### config.mk
export PLATFORM = ihp-sg13g2
export DESIGN_NAME = rc4_crack_sequencer
export DESIGN_NICKNAME = d
export VERILOG_FILES = /design/src/rtl/rc4_pkg.sv /design/src/rtl/rc4_s_port_mux.sv /design/src/rtl/rc4_crack_sequencer.sv
export SDC_FILE = /design/constraint.sdc
export NUM_CORES = 1
export LEC_CHECK = 0
export BUFFER_PORTS_ARGS = -buffer_cell sg13g2_buf_2
export CAP_MARGIN = 20
export CORE_MARGIN = 22
export CORE_UTILIZATION = 50
export DETAILED_ROUTE_END_ITERATION = 8
export PLACE_DENSITY = 0.73
export REMOVE_ABC_BUFFERS = 1
export SYNTH_ARGS = -nofsm -noshare
export SYNTH_HDL_FRONTEND = slang
export SYNTH_HIERARCHICAL = 1
export SYNTH_SLANG_ARGS = --single-unit
### constraint.sdc
create_clock -name clock -period 3 [get_ports clock]
set_input_delay 0.9 -clock clock [delete_from_list [all_inputs] [get_ports clock]]
set_output_delay 0.9 -clock clock [all_outputs]
set_load 0.02 [all_outputs]
### src/rtl/rc4_pkg.sv
// rtl/rc4_pkg.sv - shared types and helpers for the RC4 key-search sequencer
//
// Contents:
//   stage_t       stage index / s-RAM port owner (NONE = nobody drives the port)
//   seq_state_t   sequencer FSM states
//   is_plain_char accepted plaintext alphabet: lowercase letters and space
//   state_owner   which stage owns the s-RAM port in a given FSM state
package rc4_pkg;

    typedef enum logic [1:0] {
        STG_INIT = 2'd0,
        STG_KSA  = 2'd1,
        STG_DEC  = 2'd2,
        STG_NONE = 2'd3
    } stage_t;

    typedef enum logic [3:0] {
        ST_IDLE,
        ST_INIT_GO,
        ST_INIT_WAIT,
        ST_KSA_GO,
        ST_KSA_WAIT,
        ST_DEC_GO,
        ST_DEC_WAIT,
        ST_JUDGE,
        ST_NEXT_KEY,
        ST_FOUND,
        ST_FAIL,
        ST_ERROR
    } seq_state_t;

    function automatic logic is_plain_char(input logic [7:0] b);
        return ((b >= 8'h61) && (b <= 8'h7A)) || (b == 8'h20);
    endfunction

    // The port is handed over in the GO state so the stage owns it from its
    // very first cycle, and stays with it until the stage reports done.
    function automatic stage_t state_owner(input seq_state_t s);
        case (s)
            ST_INIT_GO, ST_INIT_WAIT: return STG_INIT;
            ST_KSA_GO,  ST_KSA_WAIT:  return STG_KSA;
            ST_DEC_GO,  ST_DEC_WAIT:  return STG_DEC;
            default:                  return STG_NONE;
        endcase
    endfunction

endpackage

### src/rtl/rc4_s_port_mux.sv
// rtl/rc4_s_port_mux.sv - owner-selected 3:1 s-RAM port mux
//
// Ports:
//   owner    in  2      stage owning the port (STG_NONE = idle)
//   st_addr  in  3x8    per-stage address
//   st_data  in  3x8    per-stage write data
//   st_wren  in  3      per-stage write enable
//   s_addr   out 8      selected address (0 when idle)
//   s_data   out 8      selected write data (0 when idle)
//   s_wren   out 1      selected write enable, forced 0 when idle
module rc4_s_port_mux
    import rc4_pkg::*;
(
    input  logic [1:0]      owner,
    input  logic [2:0][7:0] st_addr,
    input  logic [2:0][7:0] st_data,
    input  logic [2:0]      st_wren,
    output logic [7:0]      s_addr,
    output logic [7:0]      s_data,
    output logic            s_wren
);

    always_comb begin
        s_addr = 8'h00;
        s_data = 8'h00;
        s_wren = 1'b0;
        case (owner)
            STG_INIT: begin
                s_addr = st_addr[0];
                s_data = st_data[0];
                s_wren = st_wren[0];
            end
            STG_KSA: begin
                s_addr = st_addr[1];
                s_data = st_data[1];
                s_wren = st_wren[1];
            end
            STG_DEC: begin
                s_addr = st_addr[2];
                s_data = st_data[2];
                s_wren = st_wren[2];
            end
            default: begin
                s_addr = 8'h00;
                s_data = 8'h00;
                s_wren = 1'b0;
            end
        endcase
    end

endmodule

### src/rtl/rc4_crack_sequencer.sv
// rtl/rc4_crack_sequencer.sv - RC4 key-search sequencer: stage FSM, key stepping, byte screen
//
// Ports:
//   clock, i_reset     clock, synchronous active-high reset
//   start              pulse; begins a search from IDLE/FOUND/FAIL/ERROR
//   stage_go[2:0]      one-hot start pulse to init/ksa/decrypt stage
//   stage_done[2:0]    finish pulses from the stages (only the owner's bit counts)
//   st_addr/st_data/st_wren   per-stage s-RAM port requests
//   s_addr/s_data/s_wren      s-RAM port, driven by the owning stage only
//   dec_wren/dec_data  plaintext bytes written by the decrypt stage
//   secret_key[23:0]   current candidate key (zero-extended)
//   busy/found/fail/error     status levels; stage_err = stage that timed out
module rc4_crack_sequencer
    import rc4_pkg::*;
#(
    parameter int unsigned KEY_W     = 22,
    parameter int unsigned KEY_START = 0,
    parameter int unsigned KEY_STEP  = 1,
    parameter int unsigned MSG_LEN   = 32,
    parameter int unsigned WDOG_CYC  = 4096
)(
    input  logic            clock,
    input  logic            i_reset,
    input  logic            start,
    output logic [2:0]      stage_go,
    input  logic [2:0]      stage_done,
    input  logic [2:0][7:0] st_addr,
    input  logic [2:0][7:0] st_data,
    input  logic [2:0]      st_wren,
    output logic [7:0]      s_addr,
    output logic [7:0]      s_data,
    output logic            s_wren,
    input  logic            dec_wren,
    input  logic [7:0]      dec_data,
    output logic [23:0]     secret_key,
    output logic            busy,
    output logic            found,
    output logic            fail,
    output logic            error,
    output logic [1:0]      stage_err
);

    localparam int unsigned       WDOG_W    = $clog2(WDOG_CYC) + 1;
    localparam logic [WDOG_W-1:0] WDOG_LAST = WDOG_W'(WDOG_CYC - 1);
    localparam logic [KEY_W-1:0]  KEY_INIT  = KEY_W'(KEY_START);
    localparam logic [KEY_W:0]    STEP_EXT  = (KEY_W + 1)'(KEY_STEP);
    localparam logic [5:0]        MSG_CNT   = 6'(MSG_LEN);

    seq_state_t        state_q, state_d;
    logic [KEY_W-1:0]  key_q, key_d;
    logic [1:0]        owner_q, owner_d;
    logic [WDOG_W-1:0] wdog_q, wdog_d;
    logic              bad_q, bad_d;
    logic [5:0]        cnt_q, cnt_d;
    logic [2:0]        go_q, go_d;
    logic              busy_q, busy_d;
    logic              found_q, found_d;
    logic              fail_q, fail_d;
    logic              error_q, error_d;
    logic [1:0]        err_stage_q, err_stage_d;

    // One extra bit so running off the top of the key space is visible.
    logic [KEY_W:0]    nxt_key;
    logic              own_done;
    seq_state_t        wait_next;

    always_comb begin
        state_d     = state_q;
        key_d       = key_q;
        wdog_d      = wdog_q;
        bad_d       = bad_q;
        cnt_d       = cnt_q;
        err_stage_d = err_stage_q;
        nxt_key     = {1'b0, key_q} + STEP_EXT;
        own_done    = 1'b0;
        wait_next   = state_q;

        // Only the current owner's done bit can advance a WAIT state.
        case (state_q)
            ST_INIT_WAIT: begin own_done = stage_done[0]; wait_next = ST_KSA_GO; end
            ST_KSA_WAIT:  begin own_done = stage_done[1]; wait_next = ST_DEC_GO; end
            ST_DEC_WAIT:  begin own_done = stage_done[2]; wait_next = ST_JUDGE;  end
            default:      begin own_done = 1'b0;          wait_next = state_q;   end
        endcase

        case (state_q)
            ST_IDLE, ST_FOUND, ST_FAIL, ST_ERROR: begin
                if (start) begin
                    state_d     = ST_INIT_GO;
                    key_d       = KEY_INIT;
                    err_stage_d = 2'd0;
                end
            end
            ST_INIT_GO: begin
                wdog_d  = '0;
                state_d = ST_INIT_WAIT;
            end
            ST_KSA_GO: begin
                wdog_d  = '0;
                state_d = ST_KSA_WAIT;
            end
            ST_DEC_GO: begin
                wdog_d  = '0;
                bad_d   = 1'b0;
                cnt_d   = 6'd0;
                state_d = ST_DEC_WAIT;
            end
            ST_INIT_WAIT, ST_KSA_WAIT, ST_DEC_WAIT: begin
                // A done in the last watchdog cycle still counts as success.
                if (own_done) begin
                    state_d = wait_next;
                end else if (wdog_q == WDOG_LAST) begin
                    state_d     = ST_ERROR;
                    err_stage_d = owner_q;
                end else begin
                    wdog_d = wdog_q + WDOG_W'(1);
                end
            end
            ST_JUDGE: begin
                // A short or long message is treated the same as garbage text.
                if (!bad_q && (cnt_q == MSG_CNT)) begin
                    state_d = ST_FOUND;
                end else begin
                    state_d = ST_NEXT_KEY;
                end
            end
            ST_NEXT_KEY: begin
                if (nxt_key[KEY_W]) begin
                    state_d = ST_FAIL;
                end else begin
                    key_d   = nxt_key[KEY_W-1:0];
                    state_d = ST_INIT_GO;
                end
            end
            default: begin
                state_d = ST_IDLE;
            end
        endcase

        if ((state_q == ST_DEC_WAIT) && dec_wren) begin
            cnt_d = cnt_q + 6'd1;
            if (!is_plain_char(dec_data)) begin
                bad_d = 1'b1;
            end
        end

        // Outputs are registered from the next state so they line up with it.
        go_d      = {state_d == ST_DEC_GO, state_d == ST_KSA_GO, state_d == ST_INIT_GO};
        owner_d   = state_owner(state_d);
        busy_d    = !((state_d == ST_IDLE) || (state_d == ST_FOUND) ||
                      (state_d == ST_FAIL) || (state_d == ST_ERROR));
        found_d   = (state_d == ST_FOUND);
        fail_d    = (state_d == ST_FAIL);
        error_d   = (state_d == ST_ERROR);
    end

    always_ff @(posedge clock) begin
        if (i_reset) begin
            state_q     <= ST_IDLE;
            key_q       <= KEY_INIT;
            owner_q     <= STG_NONE;
            wdog_q      <= '0;
            bad_q       <= 1'b0;
            cnt_q       <= 6'd0;
            go_q        <= 3'b000;
            busy_q      <= 1'b0;
            found_q     <= 1'b0;
            fail_q      <= 1'b0;
            error_q     <= 1'b0;
            err_stage_q <= 2'd0;
        end else begin
            state_q     <= state_d;
            key_q       <= key_d;
            owner_q     <= owner_d;
            wdog_q      <= wdog_d;
            bad_q       <= bad_d;
            cnt_q       <= cnt_d;
            go_q        <= go_d;
            busy_q      <= busy_d;
            found_q     <= found_d;
            fail_q      <= fail_d;
            error_q     <= error_d;
            err_stage_q <= err_stage_d;
        end
    end

    rc4_s_port_mux u_port_mux (
        .owner   (owner_q),
        .st_addr (st_addr),
        .st_data (st_data),
        .st_wren (st_wren),
        .s_addr  (s_addr),
        .s_data  (s_data),
        .s_wren  (s_wren)
    );

    assign stage_go   = go_q;
    assign secret_key = 24'(key_q);
    assign busy       = busy_q;
    assign found      = found_q;
    assign fail       = fail_q;
    assign error      = error_q;
    assign stage_err  = err_stage_q;

endmodule
==> flow_summary.ini, run 1 <==
[power]
p_leak_uw = 0.3354
vdd.ir_drop.worst_mv = 5.961
power_density_mw_per_mm2 = 268.0

[place]
dp_hpwl_mm = 12.54
gp_routability_congestion = 0.6420
placed_cells = 610
portBuffers = 113

[cells_and_area]
drive_gt1_frac = 0.2114
most-common-layout-cells = buf_2, dfrbpq_1, tiehi, a21oi_1, nor2_1
nNetsFinal = 695
syn_to_final_growth_pct = 24.09
final_common_cell = buf_2
diodes = 0
stdcell_count = 634

[clocking]
cts-root-buf = buf_4
cts_tree = done
clock_sinks = 57
clkTransAtPathRegs_ns = 0.03
ctsResizeCount = 0
clk_latency_ns = 0.33
postCtsSetupRepairBufs = 0
cts_buffers = 17
cts_hold_buf = 0
cts_max_level = 4
clock_path_buffers = 2

[die]
start_util = 0.5190
ioPinCount = 116
die_w_microns = 161.4
chipHeight_microns = 161.4
taps = 0
coreArea_sq_mm = 0.01328
rows = 30
die-area_sq_mm = 0.02605

[setup_path]
critPathSlowestCell = nor4_2
r2r_slack_ns = 0.68
arrival_ns = 2.59
start_kind = input port
cp_common_cell = a221oi_1
endpoint_kind = register
crit_chain = buf_2 > mux2_1 > a221oi_1 > a21oi_1 > nor4_2 > or4_1 > buf_1 > a221oi_1 > nor2_1
slowest_delay_ns = 0.33
critPathKind = input port to register
cp.required_ns = 3.20
path_max_fanout = 8

[drt]
wl_per_cell_microns = 24.36
drt_iter0_drc = 244
postRouteAntennaNets = 0
first_pass_iters = 5
viasPerCell = 5.797
drt-total-wl_mm = 15.44
route.detailed.drc = 0
vias = 3675

[run_status]
violations = fanout limit
outcome = complete, but fails checks

[grt]
grt_pass1_wl_mm = 23.75
grt_pass1_vias = 3677
grt_max_degree = 17
grt_antenna_before_repair = 0
globalRoute.totalOverflow = 0
gr-usage-all-layers = 0.08017

[synth]
synth_ff_type = dfrbpq_1
synthDistinctLibCells = 35
ys_ff_latch = 57
synth_warnings = 4
synth_seq_area_share = 0.4051
synth.avg_cell_area_sq_um = 15.63
syn_area_sq_mm = 0.006893
synthCells = 441

[timing]
max_slew_margin = 0.8560
fin_crit_ns = 2.384
tns_ns = 0
finClkSkew_ns = 0.005745
drv_fanout = 1
setup_viol = 0
period_share = 0.7947
fmax_mhz = 419.5
maxSlewViolCount = 0
worstMarginPinSlew_ns = 0.3611
hold_viol_final = 0
rsz0062_at_grt = false

[worst_hold_path]
holdCritPathClass = register to register

[job]
maxCapViolCount = 0
critical path: cells and delay by family:
| family | cells | cell delay, ns |
|---|---|---|
| AND/OR/NAND/NOR | 3 | 0.74 |
| AO/OA/AOI/OAI | 3 | 0.51 |
| buffers and inverters | 2 | 0.30 |
| multiplexers | 1 | 0.15 |
per-stage QoR:
stage	total power [uW]	cell area, sq um	utilization	hold slack, ns	setup WS, ns
2_1_floorplan	1469	6916	-	0.2595	0.7077
3_3_place_gp	1656	8123	0.6116	0.2771	0.4763
3_5_place_dp	1666	8123	0.6116	0.2771	0.3325
4_1_cts	2304	8553	0.6440	0.2889	0.6190
5_1_grt	2384	8553	0.6440	0.3004	0.4947
6_report	2292	8553	0.6440	0.2840	0.6160
where the power goes:
group          internal [uW]  total [uW]  switching [uW]
sequential              1070        1100            24.9
combinational            258         564             306
clock                    408         632             224
total                   1740        2290             554
metal layers:
metal	track usage	vias up	part of all wire	wire [microns]
Metal5	0	-	0	0
Metal2	0.1961	1650	0.49	7625
Metal3	0.1314	87	0.48	7419
Metal4	0.0003508	0	0.026	397
Metal1	-	1938	-	-
registers in the layout, indices dropped and copies added, names as in the netlist:
register / flops
key_q: 22
wdog_q: 13
cnt_q: 6
state_q: 4
stage_go: 3
owner_q: 2
stage_err: 2
bad_q: 1
busy: 1
error: 1
fail: 1
found: 1
Yosys cell counts (10+ instances only):
cell | instances | area (sq um)
nor2b_1 | 25 | 226.8
a21oi_1 | 50 | 453.6
nand4_1 | 13 | 141.5
buf_1 | 17 | 123.4
nand3b_1 | 13 | 165.1
dfrbpq_1 | 57 | 2792
o21ai_1 | 31 | 281.2
nand2_1 | 19 | 137.9
inv_1 | 18 | 97.98
nand2b_1 | 10 | 90.72
nand3_1 | 22 | 199.6
mux2_1 | 41 | 743.9
nor2_1 | 45 | 326.6
final timing paths:
path	startpoint	to	cells after the start
setup / recovery	stage_done[1]	key_q[15]	9
hold / removal	wdog_q[12]	wdog_q[12]	1
setup reg to reg	key_q[2]	key_q[15]	8
hold reg to reg	wdog_q[12]	wdog_q[12]	1
cells by family (layout without fill, tap and decap cells):
kind of cell	Yosys count	after routing	synth area share
compound gates	96	96	0.1347
buf+inv	44	180	0.07081
other cells	2	59	0.002106
flops	57	57	0.4051
simple gates	196	196	0.2688
mux	41	41	0.1079
xor+xnor	5	5	0.01053
final cells by class:
class                   count  area [sq um]
clock buffers              17         391.9
clock inverters             7         38.10
fillers                   715          4728
inverters                  18         97.98
multi-input cells         338          3598
flip-flops and latches     57          2792
tie cells                  59         428.2
repair buffers            138          1207
Note: power is estimated with default switching activity, not from simulation.
==> run 2, diff against run 1 <==
--- a/config.mk
+++ b/config.mk
@@ -5,6 +5,7 @@
 export SDC_FILE = /design/constraint.sdc
 export NUM_CORES = 1
 export LEC_CHECK = 0
+export ABC_AREA = 1
 export BUFFER_PORTS_ARGS = -buffer_cell sg13g2_buf_2
 export CAP_MARGIN = 20
 export CORE_MARGIN = 22
==> constraint.sdc (replaced) <==
create_clock -name clock -period 2.3 [get_ports clock]
set_input_delay 0.69 -clock clock [delete_from_list [all_inputs] [get_ports clock]]
set_output_delay 0.69 -clock clock [all_outputs]
set_load 0.02 [all_outputs]
==> run 2 against run 1 <==
The flow still finishes with violations (fanout limit). Die area fell by 3.9%. Sequential power up 39%. Global-route usage fell by 0.12 points. Clock power is 31% higher. Total power is 44% higher. Worst setup slack worse by 0.54 ns. Design area is 2.5% higher. Cell count up 16%. Flip-flop and latch count unchanged. Synthesized cell count grew 10%.
==> flow_summary.ini, run 2 <==
[setup_path]
r2r_cells = 24
r2r-end = key_q[12]
crit_chain = nand2_2 > nor3_2 > nand4_1 > buf_2 > nor3_2 > nand4_1 > buf_1 > buf_1 > buf_1 > buf_1 > buf_1 > buf_1 > buf_1 > buf_1 > buf_1 > buf_1 > buf_1 > buf_1 > buf_1 > buf_1 > buf_2 > nand2_2 > nand3_1 > a21oi_1
cpLargestDelayFamily = buffers and inverters
cp.required_ns = 2.50
endpoint_kind = register
cp_common_cell = buf_1
path_max_fanout = 5
start_kind = register
r2r_slack_ns = 0.07
critPathSlowestCell = dfrbpq_2
arrival_ns = 2.43
path_buf_inv = 16
critPathKind = register to register
slowest_delay_ns = 0.21
r2r-start = key_q[1]

[timing]
period_share = 0.9680
worstMarginPinSlew_ns = 0.2761
setup_viol = 0
fin_ws_ns = 0.07366
rsz0062_at_grt = true
fmax_mhz = 449.2
max_slew_margin = 0.8899
hold_viol_final = 0
tns_ns = 0
maxSlewViolCount = 0
finClkSkew_ns = 0.004612
fin_crit_ns = 2.226
drv_fanout = 1

[cells_and_area]
nNetsFinal = 794
final_common_cell = buf_2
fin_area_sq_mm = 0.008771
reg.largest.list = key_q: 22 flops, wdog_q: 13 flops, cnt_q: 6 flops
drive_gt1_frac = 0.2510
largest_reg_flops = 22
most-common-layout-cells = buf_2, nand2_1, buf_1, inv_1, nand3_1
diodes = 0
post-route-util = 0.6799
syn_to_final_growth_pct = 34.50
largest_register = key_q

[synth]
synth.avg_cell_area_sq_um = 13.42
ys_ff_latch = 57
synth_comb_area_leader = simple AND/OR/NAND/NOR gates
synth_simple_gate_area_frac = 0.3492
synth.area.top_cells = dfrbpq_1, nand2_1, nand3_1, a21oi_1, nor2_1
synth_seq_area_share = 0.4282
muxShareOfSynthArea = 0
synth_common_cells = nand2_1, nand3_1, dfrbpq_1
yosys.area.top_type = dfrbpq_1
syn_area_sq_mm = 0.006521
synthDistinctLibCells = 31
synth_compound_area_frac = 0.1255
synth_warnings = 4
synthCells = 486
synth_xor_area_frac = 0.002226
yosys.area.top_type_share = 0.4282
synth_ff_type = dfrbpq_1
yosys.cell_count.top_type = nand2_1

[die]
taps = 0
rows = 30
ioPinCount = 116
chipHeight_microns = 158.2
die-area_sq_mm = 0.02503
coreArea_sq_mm = 0.01290
start_util = 0.5055
die_w_microns = 158.2

[power]
p_leak_uw = 0.3041
vdd.ir_drop.worst_mv = 20.57
power_density_mw_per_mm2 = 376.0
power.total_uw = 3297

[clocking]
cts-root-buf = buf_4
clock_path_buffers = 2
clk_latency_ns = 0.33
cts_buffers = 17
cts_hold_buf = 0
clkTransAtPathRegs_ns = 0.03
cts_tree = done
cts_max_level = 4
clock_sinks = 57

[worst_hold_path]
holdCritPathClass = register to register
min_from = wdog_q[12]
worst_hold_path.endpoint = wdog_q[12]
hold_depth = 2

[drt]
drt_iter0_drc = 153
route.detailed.drc = 0
vias = 3897
wl_per_cell_microns = 21.01
first_pass_iters = 4
postRouteAntennaNets = 0
drt-total-wl_mm = 15.40
viasPerCell = 5.317

[place]
placed_area_sq_mm = 0.007918
dp_hpwl_mm = 12.09
gp_routability_congestion = 0.5469
dp_slack_ns = -0.06706
portBuffers = 113

[grt]
use_metal2 = 0.1884
grt_pass1_wl_mm = 22.29
grt_pass1_vias = 3722
busiest_layer = Metal2
globalRoute.totalOverflow = 0
gr-usage-all-layers = 0.07897
grt_antenna_before_repair = 0
grtUsagemetal4 = 0
grt_use_metal3 = 0.1337
grt_max_degree = 17

[run_status]
outcome = complete, but fails checks
violations = fanout limit

[job]
maxCapViolCount = 0
[run 2: cell types whose count changed after synthesis, moves of 6 or more]
cell	change
nand3b_1	-11
buf_1	-8
nand2_1	+65
nor3_2	+11
and3_1	-6
nor4_1	-7
and2_1	-6
nor3_1	+11
nand3_1	+36
inv_1	+38
mux2_1	-41
o21ai_1	-13
and4_1	-7
nor2b_1	-23
[run 2: cell families after synthesis]
| group | after synthesis |
|---|---|
| simple gates | 261 |
| compound gates | 85 |
| buf+inv | 80 |
| flops | 57 |
| other cells | 2 |
| xor+xnor | 1 |
[run 2: metrics by stage]
stage               hold WS [ns]  std cells
finish                    0.2883        733
floorplan                 0.2600        524
global placement          0.2727        667
detailed placement        0.2809        667
CTS                       0.2897        693
global route              0.3096        733
[run 2: worst max-delay path by stage]
stage | start | end | slack [ns] | cells past startpoint
floorplan | wdog_q[1] | key_q[18] | 0.07 | 18
global placement | wdog_q[1] | key_q[18] | 0.1 | 19
detailed placement | wdog_q[1] | key_q[18] | -0.07 | 19
CTS | wdog_q[1] | key_q[18] | 0.09 | 20
global route | key_q[1] | key_q[12] | -0.10 | 24
finish | key_q[1] | key_q[12] | 0.07 | 24
[run 2: where the power goes]
group	total, uW	internal, uW	switching (uW)
clock network	828	532	296
registers	1530	1480	51.7
logic	940	371	570
total	3300	2380	917
[run 2: cell type report]
cell class	instances	area (sq um)
clock buffer	17	391.9
clock inverter	7	38.10
fill	671	4130
inverter	61	341.1
tie	59	428.2
timing repair buffer	185	1626
multi-input combinational	347	3148
sequential	57	2798
[run 2: routing by layer]
layer,wire [microns],share of wire,vias to the layer above
Metal5,5,0.00032,-
Metal4,511,0.033,2
Metal3,7529,0.49,113
Metal2,7353,0.48,1698
Metal1,-,-,2084
[run 2: worst register-to-register path, delay by kind of cell, from the launching register on]
family	cells	stage delay [ns]
buffers and inverters	16	1.16
AND/OR/NAND/NOR	7	0.65
flip-flops	1	0.21
AO/OA/AOI/OAI	1	0.08
[run 2: repair_timing]
item | CTS | global route
endpoints found under the setup margin | 16 | 23
gates cloned | 0 | 0
pin swaps | 1 | 12
resized for setup | 0 | 19
setup buffers | 2 | 40
==> run 3, diff against run 2 <==
--- a/config.mk
+++ b/config.mk
@@ -11,6 +11,7 @@
 export CORE_MARGIN = 22
 export CORE_UTILIZATION = 50
 export DETAILED_ROUTE_END_ITERATION = 8
+export GPL_TIMING_DRIVEN = 0
 export PLACE_DENSITY = 0.73
 export REMOVE_ABC_BUFFERS = 1
 export SYNTH_ARGS = -nofsm -noshare
==> constraint.sdc (replaced) <==
create_clock -name clock -period 2.45 [get_ports clock]
set_input_delay 0.735 -clock clock [delete_from_list [all_inputs] [get_ports clock]]
set_output_delay 0.735 -clock clock [all_outputs]
set_load 0.02 [all_outputs]
==> run 3 against run 2 <==
The run still ends with fanout limit unresolved. Via count fell by 4.2%. Worst setup slack improved by 0.10 ns. Utilization fell by 1.9 points. Clock power fell by 6.3%. Cell count fell by 3.4%. Clock skew fell by 0.0013 ns. Critical endpoint is now key_q[18].
==> flow_summary.ini, run 3 (synthesis gave the netlist of run 2 again) <==
[timing]
drv_fanout = 1
tns_ns = 0
fmax_mhz = 440.1
maxSlewViolCount = 0
finClkSkew_ns = 0.003270
max_slew_margin = 0.9122
fin_crit_ns = 2.272
hold_viol_final = 0
holdWs_ns = 0.2887
period_share = 0.9275
worstMarginPinSlew_ns = 0.2202
setup_viol = 0

[clocking]
cts-root-buf = buf_4
clock_sinks = 57
cts_buffers = 17
clk_latency_ns = 0.33
clkTransAtPathRegs_ns = 0.03
cts_max_level = 4
clock_path_buffers = 2
cts_tree = done

[setup_path]
critPathKind = register to register
r2r_cells = 18
cp_common_cell = nor3_2
cp.required_ns = 2.65
r2r-start = key_q[1]
slowest_delay_ns = 0.23
start_kind = register
arrival_ns = 2.47
r2r_slack_ns = 0.18
cpLargestDelayFamily = simple AND/OR/NAND/NOR gates
crit_chain = nand2_2 > nor3_2 > nand4_1 > buf_2 > nor3_2 > nand4_1 > buf_2 > nor3_2 > nand3_1 > nor3_1 > nand3_1 > nand2_2 > nor2_2 > nand3_1 > buf_4 > buf_4 > a21oi_1 > nor3_2
endpoint_kind = register
path_max_fanout = 8
critPathSlowestCell = dfrbpq_1
r2r-end = key_q[18]
path_buf_inv = 4

[drt]
vias = 3733
drt_iter0_drc = 188
route.detailed.drc = 0
first_pass_iters = 4
viasPerCell = 5.273
drt-total-wl_mm = 14.87
wl_per_cell_microns = 21.00
postRouteAntennaNets = 0

[cells_and_area]
most-common-layout-cells = buf_2, nand2_1, inv_1, nand3_1, tiehi
largest_register = key_q
syn_to_final_growth_pct = 30.66
drive_gt1_frac = 0.2472
nNetsFinal = 769
reg.largest.list = key_q: 22 flops, wdog_q: 13 flops, cnt_q: 6 flops
diodes = 0
largest_reg_flops = 22
final_common_cell = buf_2

[place]
gp_routability_congestion = 0.5496
portBuffers = 113
dp_hpwl_mm = 11.92

[job]
maxCapViolCount = 0

[die]
ioPinCount = 116
taps = 0
die_w_microns = 158.2
chipHeight_microns = 158.2
coreArea_sq_mm = 0.01290
start_util = 0.5055
rows = 30
die-area_sq_mm = 0.02503

[power]
vdd.ir_drop.worst_mv = 20.10
power_density_mw_per_mm2 = 360.4
p_leak_uw = 0.3138

[worst_hold_path]
min_from = cnt_q[5]
worst_hold_path.endpoint = cnt_q[5]
holdCritPathClass = register to register
hold_depth = 1

[run_status]
violations = fanout limit
outcome = complete, but fails checks

[grt]
grt_pass1_wl_mm = 22.41
grt_antenna_before_repair = 0
globalRoute.totalOverflow = 0
gr-usage-all-layers = 0.07933
grt_pass1_vias = 3621
grt_max_degree = 17
## run 3: changes by cell type in the layout (fill, tap and decap cells not counted), sizes merged
cell and change:
buf -25
## run 3: metrics by stage
step | cells | utilization | total power [uW] | setup WS, ns | area (sq um)
floorplan | 524 | - | 1929 | 0.2167 | 6672
global placement | 637 | 0.5966 | 2191 | -0.3522 | 7697
detailed placement | 666 | 0.6129 | 2260 | 0.01258 | 7907
CTS | 691 | 0.6468 | 3046 | 0.01769 | 8344
global route | 708 | 0.6605 | 3220 | -0.006522 | 8520
finish | 708 | 0.6605 | 3070 | 0.1777 | 8520
## run 3: layer usage
metal	wire, microns	track usage	up-vias
Metal1	-	-	2029
Metal2	7093	0.1886	1619
Metal3	7336	0.1340	85
Metal4	441	0.001129	0
Metal5	0	0	-
## run 3: layout make-up
class                   instances  area [sq um]
repair buffers                160          1413
tie cells                      59         428.2
flip-flops and latches         57          2794
multi-input cells             347          3114
inverters                      61         341.1
fillers                       693          4380
clock buffers                  17         391.9
clock inverters                 7         38.10
## run 3: where the power goes
part	internal, uW	switching, uW
logic	324	542
registers	1390	41.2
clock network	499	277
total	2210	860
## run 3: worst max path at each step
stage	slack, ns	to	cells past startpoint	startpoint
floorplan	0.22	key_q[18]	18	wdog_q[1]
global placement	-0.35	key_q[18]	9	stage_done[0]
detailed placement	0.01	key_q[18]	14	key_q[0]
CTS	0.02	key_q[18]	14	key_q[0]
global route	-0.007	key_q[5]	18	key_q[1]
finish	0.18	key_q[18]	18	key_q[1]
## run 3: timing repair
action                     CTS  global route
setup buffers                1            18
hold buffers                 0             0
cloned                       0             0
gates resized for setup      0             8
setup endpoints to repair    1            30
pin swaps                    1             8
